**config.mk**
```make
export PLATFORM = ihp-sg13g2
export DESIGN_NAME = truth_table_sweeper
export DESIGN_NICKNAME = d
export VERILOG_FILES = /design/src/rtl/truth_table_sweeper.sv
export SDC_FILE = /design/constraint.sdc
export NUM_CORES = 1
export LEC_CHECK = 0
export BUFFER_PORTS_ARGS = -buffer_cell sg13g2_buf_2
export CAP_MARGIN = 30
export CORE_MARGIN = 24
export CORE_UTILIZATION = 51
export DETAILED_ROUTE_END_ITERATION = 10
export GPL_ROUTABILITY_DRIVEN = 0
export PLACE_DENSITY = 0.77
export SLEW_MARGIN = 25
export SYNTH_ARGS = -nofsm -noshare
export SYNTH_HDL_FRONTEND = slang
export SYNTH_SLANG_ARGS = --single-unit
export TNS_END_PERCENT = 5
```
**constraint.sdc**
```tcl
create_clock -name clk -period 1 [get_ports clk]
set_input_delay 0.2 -clock clk [delete_from_list [all_inputs] [get_ports clk]]
set_output_delay 0.2 -clock clk [all_outputs]
set_load 0.1 [all_outputs]
```
**src/rtl/truth_table_sweeper.sv**
```systemverilog
// -----------------------------------------------------------------------------
// truth_table_sweeper
//
// Exhaustive stimulus/checker engine for a combinational function of N_IN
// inputs. On start it walks every input combination (binary or Gray order),
// holds each vector for HOLD_CYCLES clocks, samples dut_f on the last cycle of
// the dwell and compares it with EXPECTED[vec_out]. The sweep reports the
// number of mismatching vectors and the first failing vector.
//
// Ports
//   clk              in   system clock, rising edge
//   rst_n            in   asynchronous active-low reset
//   start            in   one-cycle sweep request, honoured in IDLE only
//   gray_mode        in   0 = binary order, 1 = Gray order (latched at start)
//   dut_f            in   output of the function under test
//   vec_out          out  [N_IN-1:0] registered vector to the DUT, MSB = input A
//   busy             out  high for the whole sweep (2**N_IN * HOLD_CYCLES cycles)
//   sample_strobe    out  high on the cycle dut_f is sampled
//   done             out  one-cycle pulse at the end of the sweep
//   err_count        out  [N_IN:0] mismatching vectors in the last sweep
//   first_err_valid  out  a mismatch has been recorded
//   first_err_vec    out  [N_IN-1:0] vec_out of the first mismatch
// -----------------------------------------------------------------------------
module truth_table_sweeper #(
    parameter int                      N_IN        = 4,
    parameter int                      HOLD_CYCLES = 20,
    parameter logic [(1<<N_IN)-1:0]    EXPECTED    = '0
) (
    input  logic            clk,
    input  logic            rst_n,
    input  logic            start,
    input  logic            gray_mode,
    input  logic            dut_f,
    output logic [N_IN-1:0] vec_out,
    output logic            busy,
    output logic            sample_strobe,
    output logic            done,
    output logic [N_IN:0]   err_count,
    output logic            first_err_valid,
    output logic [N_IN-1:0] first_err_vec
);

    localparam int              HOLD_W    = $clog2(HOLD_CYCLES);
    localparam logic [HOLD_W-1:0] HOLD_LAST = HOLD_W'(HOLD_CYCLES - 1);
    localparam logic [N_IN-1:0] IDX_LAST  = '1;

    typedef enum logic [1:0] {
        S_IDLE = 2'd0,
        S_RUN  = 2'd1,
        S_FIN  = 2'd2
    } state_t;

    state_t              state_q, state_d;
    logic [N_IN-1:0]     idx_q, idx_d;
    logic [HOLD_W-1:0]   hold_q, hold_d;
    logic                gray_q, gray_d;
    logic [N_IN-1:0]     vec_q, vec_d;
    logic                busy_q, busy_d;
    logic                done_q, done_d;
    logic [N_IN:0]       err_q, err_d;
    logic                fev_valid_q, fev_valid_d;
    logic [N_IN-1:0]     fev_q, fev_d;

    logic                strobe;
    logic [N_IN-1:0]     idx_inc;
    logic [N_IN-1:0]     vec_next;

    // Sequence position -> vector value. In Gray mode consecutive vectors
    // differ in exactly one input bit.
    function automatic logic [N_IN-1:0] map_vec(input logic [N_IN-1:0] idx,
                                                 input logic            use_gray);
        return use_gray ? (idx ^ (idx >> 1)) : idx;
    endfunction

    assign idx_inc  = idx_q + 1'b1;
    assign vec_next = map_vec(idx_inc, gray_q);

    always_comb begin
        state_d     = state_q;
        idx_d       = idx_q;
        hold_d      = hold_q;
        gray_d      = gray_q;
        vec_d       = vec_q;
        busy_d      = busy_q;
        done_d      = 1'b0;
        err_d       = err_q;
        fev_valid_d = fev_valid_q;
        fev_d       = fev_q;
        strobe      = 1'b0;

        case (state_q)
            S_IDLE: begin
                if (start) begin
                    state_d     = S_RUN;
                    idx_d       = '0;
                    hold_d      = '0;
                    gray_d      = gray_mode;
                    vec_d       = '0;
                    busy_d      = 1'b1;
                    err_d       = '0;
                    fev_valid_d = 1'b0;
                    fev_d       = '0;
                end
            end

            S_RUN: begin
                hold_d = hold_q + 1'b1;
                if (hold_q == HOLD_LAST) begin
                    strobe = 1'b1;
                    hold_d = '0;
                    // Expected bit is selected by the vector value itself,
                    // so Gray ordering needs no table remapping.
                    if (dut_f != EXPECTED[vec_q]) begin
                        err_d = err_q + 1'b1;
                        if (!fev_valid_q) begin
                            fev_valid_d = 1'b1;
                            fev_d       = vec_q;
                        end
                    end
                    if (idx_q == IDX_LAST) begin
                        // Last vector stays on vec_out after the sweep.
                        state_d = S_FIN;
                        busy_d  = 1'b0;
                        done_d  = 1'b1;
                    end else begin
                        idx_d = idx_inc;
                        vec_d = vec_next;
                    end
                end
            end

            S_FIN: begin
                state_d = S_IDLE;
            end

            default: begin
                state_d = S_IDLE;
            end
        endcase
    end

    always_ff @(posedge clk or negedge rst_n) begin
        if (!rst_n) begin
            state_q     <= S_IDLE;
            idx_q       <= '0;
            hold_q      <= '0;
            gray_q      <= 1'b0;
            vec_q       <= '0;
            busy_q      <= 1'b0;
            done_q      <= 1'b0;
            err_q       <= '0;
            fev_valid_q <= 1'b0;
            fev_q       <= '0;
        end else begin
            state_q     <= state_d;
            idx_q       <= idx_d;
            hold_q      <= hold_d;
            gray_q      <= gray_d;
            vec_q       <= vec_d;
            busy_q      <= busy_d;
            done_q      <= done_d;
            err_q       <= err_d;
            fev_valid_q <= fev_valid_d;
            fev_q       <= fev_d;
        end
    end

    assign vec_out         = vec_q;
    assign busy            = busy_q;
    assign sample_strobe   = strobe;
    assign done            = done_q;
    assign err_count       = err_q;
    assign first_err_valid = fev_valid_q;
    assign first_err_vec   = fev_q;

endmodule

```
==> run metrics, run 1 <==
RR Endpoint err_count[3]$_DFFE_PN0P_; Top delay family on crit path buffers and inverters; WL per Instance 23.2 um; final hold violation count 0; Place WS -0.0232 ns; Synth Cell Area 2590 um2; cts hold-fix bufs 0; Worst R2R Setup Slack -0.08 ns; Die ar. 14200 um2; Final Max Slew Viols 0; TritonCTS buffer count 5; FILL cells 237; Pint 2.77 mW; Hold Path Cell Cnt 2; Worst R2R Path Depth 5; cell area after layout 3230 um2; antenna cell count 0; cell count after synthesis 158; Crit Path Max Fanout 2; Multi-input gate area 1150 um2; LEAKAGE 121 nW; core area 4830 um2; num rows 18; Sequential Power Share 48.2%; Switching Share 38.6%; Worst Setup End Kind output port; Hold Path Class input port to register; routed wire length 5.10 mm; Mapped Nets 163; Crit Path Class register to output port; initial core utilization 53.7%; Max Cap Violations 0; Pwr Density 1400 nW/um2; clock latency at the later pin of the worst-skew pair 0.20 ns; setup violators final 14; FF+latch count, synth 27; Psw 1.74 mW; Die Wd 119 um; failing checks setup timing; Tapcell Cnt 0; Die Height 119 um; Clock Path Buffers 2; period utilization 114%; crit path cell chain nand2b_1 > buf_2 > nor3_2 > buf_4 > buf_16; Pre-Repair DR Iteration Count 4; max incr delay on CP 0.20 ns; number of global-route vias before repair 1373; register area share after synthesis 51.0%; Syn Area/Cell 16.4 um2; commonest cells in the synthesized netlist 27 x dfrbpq_1, 20 x o21ai_1, 15 x nor2_1; clock group share of total power 9.0%; Placed Area 3030 um2; outcome finished, violations left; worst slew pin tran 0.263 ns; area leader, netlist dfrbpq_1; number of port buffers 21; io pins 22; Vias 1366; Max Fclk 877 MHz; Worst EP arrival 0.94 ns; largest net degree at the start of global routing 9; Seq. cell area 1330 um2; GRT Total Usage 5.34%; Critical Path RT 0.80 ns; DRC 0; layout overhead on the synthesized area 24.4%; Hold Crit Start gray_mode; crit path launch type register; RSZ-0062 raised after global routing yes; total gr overflow 0; clk sinks 27; layout cell share with drive strength beyond 1 24.1%; CTS tree done; Final Non-Filler Cells 220; Max IR drop VDD 10300 uV; Period minus WS final 1.14 ns; Final #Nets 226; ANT nets after route 0; Synth Flop Type dfrbpq_1; skew final 0.00465 ns; synth unique cells 28; Worst-path clk slew 0.05 ns; placed insts 206; max-fanout violation count 0; final worst setup slack -0.140 ns; DR vias/cell 6.21; total chip power 4.51 mW; Worst Path Buf+Inv 3; hpwl dp 3.97 mm; initial antenna violation count 0; Yosys top cell area share 51.0%; synthesis warning total 1; critical path's slowest cell dfrbpq_2; count leader, synth dfrbpq_1; Crit Reg-Reg Startpoint hold_q[3]$_DFFE_PN0P_; initial DRC count 166; Root Driver buf_4; Worst Hold Endpoint gray_q$_DFFE_PN0P_; power share of the combinational group 42.7%; synth top area cells dfrbpq_1 51%, o21ai_1 7.0%, a21oi_1 4.9%; H-tree depth 2; Max transition margin 89.5%; first-pass GRT wire length 8.59 mm
[metrics by stage]
step | util [%] | TNS [ns] | hold WS, ns
2_1_floorplan | - | -1.87 | 0.288
3_3_place_gp | 62.7 | 0 | 0.290
3_5_place_dp | 62.7 | -0.0487 | 0.294
4_1_cts | 66.0 | -0.450 | 0.196
5_1_grt | 66.8 | -2.31 | 0.189
6_report | 66.8 | -0.721 | 0.197
[timing repair]
action | in CTS | in global routing
setup endpoints to repair | 9 | 26
pin swaps | 3 | 6
resized for setup | 10 | 9
setup buffers | 6 | 2
[placed cells by master (no fill, tap or decap), types with 7 or more instances in the layout]
master / Yosys / final
buf_1: 3 / 30
a21oi_1: 14 / 12
dfrbpq_1: 27 / 22
nand2_1: 8 / 7
inv_1: 14 / 15
mux2_1: 7 / 7
o21ai_1: 20 / 20
nor2_1: 15 / 13
buf_2: 0 / 29
[kinds of logic (layout without fill, tap and decap cells)]
| group | count (synthesis) | after routing | synth area share [%] |
|---|---|---|---|
| buf+inv | 21 | 83 | 6.01 |
| compound gates | 42 | 42 | 15.6 |
| flops | 27 | 27 | 51.0 |
| simple gates | 60 | 60 | 22.0 |
| mux | 7 | 7 | 4.90 |
| xor+xnor | 1 | 1 | 0.559 |
[layout make-up]
type                       instances  area share, %
multi-input combinational        110           35.8
clock inverter                     1          0.169
clock buffer                       5           2.25
inverter                          14           2.36
sequential                        27           41.3
timing repair buffer              63           18.2
[power groups by stage]
stage	clock network [mW]	registers, mW	logic [mW]
6_report	0.408	2.18	1.93
5_1_grt	0.453	2.22	2.06
4_1_cts	0.415	2.18	1.90
3_5_place_dp	0	2.21	1.85
3_3_place_gp	0	2.18	1.82
2_1_floorplan	0	3.00	0.570
[worst register-to-register path: stages, from the launching register on]
cell and delay (ns):
dfrbpq_2 0.19, buf_1 0.08, or2_2 0.13, nor4_2 0.24, nand4_1 0.19, a22oi_1 0.12
[worst max-delay path by stage]
stage | cells past startpoint | to | slack, ns | startpoint
floorplan | 5 | vec_out[2]$_DFFE_PN0P_ | -0.41 | state_q[1]$_DFFE_PN0P_
global placement | 5 | sample_strobe | 0.004 | hold_q[2]$_DFFE_PN0P_
detailed placement | 5 | vec_out[1]$_DFFE_PN0P_ | -0.02 | state_q[0]$_DFFE_PN0P_
CTS | 5 | sample_strobe | -0.15 | hold_q[2]$_DFFE_PN0P_
global route | 5 | sample_strobe | -0.21 | hold_q[2]$_DFFE_PN0P_
finish | 5 | sample_strobe | -0.14 | state_q[1]$_DFFE_PN0P_
[sequential cells by signal (all words and copies together) (netlist names)]
name and flops:
state_q 2, busy 1, idx_q 4, done 1
hold_q 5, err_count 5, vec_out 3, first_err_vec 4
gray_q 1, first_err_valid 1
[layer usage]
layer | vias to the layer above | global-route usage [%] | wire (um)
Metal1 | 697 | - | -
Metal2 | 633 | 14.1 | 2760
Metal3 | 36 | 7.96 | 2220
Metal4 | 0 | 0 | 127
Metal5 | - | 0 | 0
(Power assumes the default switching activity.)
==> run 2, diff against run 1 <==
--- a/config.mk
+++ b/config.mk
@@ -5,13 +5,14 @@
 export SDC_FILE = /design/constraint.sdc
 export NUM_CORES = 1
 export LEC_CHECK = 0
-export BUFFER_PORTS_ARGS = -buffer_cell sg13g2_buf_2
+export ABC_AREA = 1
+export BUFFER_PORTS_ARGS = -buffer_cell sg13g2_buf_1
 export CAP_MARGIN = 30
 export CORE_MARGIN = 24
-export CORE_UTILIZATION = 51
+export CORE_UTILIZATION = 50
 export DETAILED_ROUTE_END_ITERATION = 10
 export GPL_ROUTABILITY_DRIVEN = 0
-export PLACE_DENSITY = 0.77
+export PLACE_DENSITY = 0.76
 export SLEW_MARGIN = 25
 export SYNTH_ARGS = -nofsm -noshare
 export SYNTH_HDL_FRONTEND = slang
==> run 2 against run 1 <==
Die area decreased by 1.6%. The run still ends with setup timing unresolved. Cell count decreased by 0.45%. Register-to-register slack improved by 0.07 ns. Via count decreased by 11%. Critical path depth unchanged. Synthesized area decreased by 4.5%. Largest cell class unchanged. First-iteration DRC count decreased by 25%. Power decreased by 57%. Critical endpoint unchanged. Clock skew increased by 0.0033 ns.
==> run metrics, run 2 <==
Max IR drop VDD 4220 uV; number of global-route vias before repair 1207; total chip power 1.95 mW; Final Util 66.8%; Syn Area/Cell 15.0 um2; FILL cells 240; ANT nets after route 0; initial antenna violation count 0; skew final 0.00799 ns; period utilization 104%; clock group share of total power 22.5%; Worst Setup End Kind output port; Root Driver buf_4; io pins 22; clk sinks 27; synthesis warning total 1; setup violators final 2; placed insts 199; Worst Path Buf+Inv 3; Psw 0.302 mW; Clock Path Buffers 2; Pre-Repair DR Iteration Count 4; H-tree depth 2; crit path cell chain inv_8 > nand2_2 > buf_2 > nor2_2 > buf_8; max-fanout violation count 0; Tapcell Cnt 0; Mapped Nets 170; Pwr Density 649 nW/um2; Crit Reg-Reg Startpoint state_q[1]$_DFFE_PN0P_; critical path's slowest cell dfrbpq_2; Die Wd 118 um; power share of the combinational group 4.3%; synth top area cells dfrbpq_1 53%, nand2_1 13%, o21ai_1 5.1%; total gr overflow 0; Hold Crit Start gray_mode; failing checks setup timing; Yosys top cell area share 53.4%; DRC 0; Period minus WS final 1.04 ns; commonest non-fill, non-tap cells in the layout 42 x nand2_1, 27 x buf_1, 21 x buf_2, 19 x dfrbpq_1, 18 x inv_1; initial core utilization 55.0%; Switching Share 15.5%; Final Non-Filler Cells 219; core area 4500 um2; max incr delay on CP 0.22 ns; number of port buffers 21; RSZ-0062 raised after global routing yes; layout overhead on the synthesized area 21.5%; Vias 1222; Worst-path clk slew 0.05 ns; Multi-input gate area 1020 um2; Max Cap Violations 0; area leader, netlist dfrbpq_1; Critical Path RT 0.80 ns; FF+latch count, synth 27; Seq. cell area 1340 um2; layout cell share with drive strength beyond 1 24.2%; CTS tree done; largest net degree at the start of global routing 9; register area share after synthesis 53.4%; Synth Cell Area 2480 um2; Top delay family on crit path buffers and inverters; commonest cells in the synthesized netlist 43 x nand2_1, 27 x dfrbpq_1, 18 x inv_1; crit path launch type register; routed wire length 4.62 mm; Max Fclk 960 MHz; synth unique cells 21; outcome finished, violations left; leading cell type in the layout, fill and taps excluded nand2_1; Pint 1.65 mW; DR vias/cell 5.58; Max transition margin 90.6%; GRT Total Usage 4.74%; first-pass GRT wire length 7.48 mm; Sequential Power Share 73.2%; Crit Path Class register to output port; worst setup path startpoint state_q[1]$_DFFE_PN0P_; Worst EP arrival 0.84 ns; Crit Path Max Fanout 4; Final #Nets 223; worst slew pin tran 0.235 ns; num rows 17; Hold Path Class input port to register; cell count after synthesis 165; LEAKAGE 108 nW; Synth Flop Type dfrbpq_1; final worst setup slack -0.0418 ns; Die ar. 14000 um2; initial DRC count 125; hpwl dp 3.59 mm; Place WS -0.0585 ns; count leader, synth nand2_1; final hold violation count 0; Die Height 118 um; clock latency at the later pin of the worst-skew pair 0.20 ns; WL per Instance 21.1 um; antenna cell count 0; TritonCTS buffer count 5; Final Max Slew Viols 0; Hold WS 0.175 ns
## run 2: final cells by class
| class | instances | share of cell area [%] |
|---|---|---|
| clock buffers | 7 | 2.89 |
| clock inverters | 1 | 0.181 |
| inverters | 21 | 4.76 |
| multi-input cells | 115 | 33.8 |
| flip-flops and latches | 27 | 44.4 |
| repair buffers | 48 | 13.9 |
## run 2: worst paths after layout
kind,slack (ns),depth (start not counted),end
min in group asynchronous,0.32,1,err_count[2]$_DFFE_PN0P_
max,-0.04,5,sample_strobe
max reg2reg,-0.01,9,idx_q[1]$_DFFE_PN0P_
min,0.17,3,gray_q$_DFFE_PN0P_
min reg2reg,0.29,2,busy$_DFFE_PN0P_
max in group asynchronous,0.40,2,first_err_vec[1]$_DFFE_PN0P_
## run 2: repair_timing
action / CTS / global route
hold buffers: 0 / 0
pin swaps: 4 / 3
resized for setup: 8 / 9
setup endpoints to repair: 15 / 23
setup buffers: 6 / 6
## run 2: stage by stage
stage          area (um2)  TNS (ns)
4_1_cts              2940    -0.146
2_1_floorplan        2490   -0.0385
6_report             3010   -0.0474
3_3_place_gp         2770         0
5_1_grt              3010     -1.10
3_5_place_dp         2770    -0.416
## run 2: logic make-up (layout without fill, tap and decap cells)
kind of cell / after synthesis / in the layout / synth area share (%)
AOI/OAI and AO/OA: 22 / 22 / 8.13
DFF: 27 / 27 / 53.4
xor gates and xnor gates: 5 / 5 / 2.93
and+or+nand+nor: 88 / 88 / 29.0
buffers and inverters: 23 / 77 / 6.52
## run 2: power groups by stage
stage               Clock, mW  Combinational [mW]  Sequential, mW
finish                  0.440              0.0834            1.43
global route            0.496              0.0893            1.43
CTS                     0.451              0.0842            1.43
detailed placement          0              0.0833            1.45
global placement            0              0.0813            1.45
floorplan                   0              0.0128            1.49
## run 2: tightest hold or removal path, stage by stage
cell and delay [ns]:
buf_1 0.05, nor2_1 0.06, a21oi_1 0.03
## run 2: per-layer routing
metal   global-route usage (%)  wire length [um]
Metal2                    13.1              2690
Metal3                    6.63              1750
Metal4                       0               187
Metal5                       0                 0
==> run 3, diff against run 2 <==
--- a/config.mk
+++ b/config.mk
@@ -8,11 +8,14 @@
 export ABC_AREA = 1
 export BUFFER_PORTS_ARGS = -buffer_cell sg13g2_buf_1
 export CAP_MARGIN = 30
+export CELL_PAD_IN_SITES_DETAIL_PLACEMENT = 1
+export CELL_PAD_IN_SITES_GLOBAL_PLACEMENT = 1
 export CORE_MARGIN = 24
-export CORE_UTILIZATION = 50
+export CORE_UTILIZATION = 40
 export DETAILED_ROUTE_END_ITERATION = 10
 export GPL_ROUTABILITY_DRIVEN = 0
-export PLACE_DENSITY = 0.76
+export GPL_TIMING_DRIVEN = 0
+export PLACE_DENSITY_LB_ADDON = 0.1
 export SLEW_MARGIN = 25
 export SYNTH_ARGS = -nofsm -noshare
 export SYNTH_HDL_FRONTEND = slang
==> run 3 against run 2 <==
The flow still finishes with violations (setup timing). Global-route usage is 0.080 points lower. Routed wire length rose by 16%. Die area grew 15%. Worst hold slack better by 0.0019 ns. Via count grew 1.6%. Final area rose by 4.2%. Sequential share of layout area is 1.7 points lower. Clock skew is 0.0017 ns lower. Core utilization fell by 14 points. Combinational power is 1% higher. Register-to-register slack lost 0.07 ns. Cell count increased by 2.7%. Critical path type is now register to register. Critical endpoint is now err_count[2]$_DFFE_PN0P_.
==> run metrics, run 3 (synthesis gave the netlist of run 2 again) <==
outcome finished, violations left; failing checks setup timing; final worst setup slack -0.0842 ns; Multi-input gate area 1050 um2; Worst EP arrival 1.15 ns; Psw 0.314 mW; Worst Setup End Kind register; Critical Path RT 1.07 ns; ANT nets after route 0; max-fanout violation count 0; Hold Path Class input port to register; final hold violation count 0; hpwl dp 3.74 mm; Max IR drop VDD 11000 uV; FILL cells 428; layout overhead on the synthesized area 26.6%; Final #Nets 229; Die Wd 127 um; Die Height 127 um; Final Util 53.0%; DR vias/cell 5.52; Worst-path clk slew 0.05 ns; crit path launch type register; io pins 22; TritonCTS buffer count 5; Tapcell Cnt 0; initial antenna violation count 0; Crit Path Class register to register; Final Max Slew Viols 0; Switching Share 16.0%; total gr overflow 0; leading cell type in the layout, fill and taps excluded nand2_1; crit path cell chain inv_8 > o21ai_1 > buf_2 > buf_2 > nor4_2 > inv_2 > o21ai_1; layout cell share with drive strength beyond 1 27.1%; first-pass GRT wire length 8.34 mm; Root Driver buf_4; WL per Instance 23.9 um; DRC 0; cell area after layout 3140 um2; Seq. cell area 1340 um2; setup violators final 17; Period minus WS final 1.08 ns; initial DRC count 41; antenna cell count 0; Vias 1241; RSZ-0062 raised after global routing yes; num rows 20; power share of the combinational group 4.3%; commonest non-fill, non-tap cells in the layout 37 x nand2_1, 34 x buf_1, 18 x inv_1, 18 x dfrbpq_1, 17 x buf_2; core area 5910 um2; initial core utilization 41.9%; Max Fclk 922 MHz; worst slew pin tran 0.429 ns; number of global-route vias before repair 1328; Place WS -0.437 ns; period utilization 108%; Pint 1.65 mW; clock group share of total power 22.9%; Pre-Repair DR Iteration Count 3; GRT Total Usage 4.66%; Crit Path Max Fanout 6; LEAKAGE 166 nW; Final Non-Filler Cells 225; cts hold-fix bufs 0; placed insts 193; clock latency at the later pin of the worst-skew pair 0.20 ns; critical path's slowest cell dfrbpq_2; Die ar. 16000 um2; Placed Area 2690 um2; max incr delay on CP 0.22 ns; Pwr Density 627 nW/um2; Clock Path Buffers 2; H-tree depth 2; number of port buffers 21; skew final 0.00632 ns; CTS tree done; clk sinks 27; routed wire length 5.37 mm; Max Cap Violations 0; largest net degree at the start of global routing 9; Sequential Power Share 72.8%; Max transition margin 82.9%
==> run 3: cell types whose count changed in the layout (fill, tap and decap cells not counted), moves of 2 or more <==
cell,delta
a21oi_1,-2
a21oi_2,+2
buf_1,+7
buf_2,-4
nand2_1,-5
nand2_2,+5
==> run 3: stage by stage <==
step / hold WS [ns] / power [mW] / setup TNS, ns
detailed placement: 0.286 / 1.53 / -5.17
finish: 0.177 / 1.97 / -0.722
CTS: 0.174 / 1.97 / -0.384
global placement: 0.273 / 1.52 / -5.53
floorplan: 0.272 / 1.50 / -0.0385
global route: 0.160 / 2.02 / -2.44
==> run 3: cell type report <==
cell class | count | area share [%]
Inverter | 21 | 4.22
Clock inverter | 1 | 0.174
Timing Repair Buffer | 52 | 15.5
Buffer | 2 | 0.984
Clock buffer | 7 | 2.78
Sequential cell | 27 | 42.7
Multi-Input combinational cell | 115 | 33.6
==> run 3: path summary, 6_finish.rpt <==
kind,startpoint,to,slack [ns],depth (start not counted)
setup / recovery,state_q[1]$_DFFE_PN0P_,err_count[2]$_DFFE_PN0P_,-0.08,7
hold / removal,gray_mode,gray_q$_DFFE_PN0P_,0.18,3
setup reg to reg,state_q[1]$_DFFE_PN0P_,err_count[2]$_DFFE_PN0P_,-0.08,7
hold reg to reg,busy$_DFFE_PN0P_,busy$_DFFE_PN0P_,0.29,2
max in group asynchronous,rst_n,hold_q[3]$_DFFE_PN0P_,0.40,3
min in group asynchronous,rst_n,vec_out[0]$_DFFE_PN0P_,0.45,3
==> run 3: what timing repair did <==
action                     in CTS  in global routing
hold endpoints to repair        0                  0
setup buffers                  17                  7
pin swaps                      11                  8
gates resized for setup        27                 21
setup endpoints to repair      25                 29
==> run 3: metal layers <==
layer | global-route usage, % | vias to the layer above | wire length [um] | part of all wire [%]
Metal4 | 0 | 0 | 7 | 0.13
Metal5 | 0 | - | 0 | 0
Metal3 | 6.52 | 4 | 1960 | 36
Metal1 | - | 671 | - | -
Metal2 | 12.9 | 566 | 3400 | 63
==> run 3: power groups by stage <==
stage / Sequential [mW] / Combinational, mW / Clock [mW]
finish: 1.43 / 0.0846 / 0.450
global route: 1.43 / 0.0906 / 0.505
CTS: 1.43 / 0.0829 / 0.461
detailed placement: 1.45 / 0.0818 / 0
global placement: 1.45 / 0.0753 / 0
floorplan: 1.49 / 0.0128 / 0
==> run 3: worst max-delay path: cells and delay by family, from the launching register on <==
kind	cells	cell delay [ns]
AND/OR/NAND/NOR	1	0.17
AO/OA/AOI/OAI	2	0.22
flip-flops	1	0.22
buffers and inverters	4	0.34
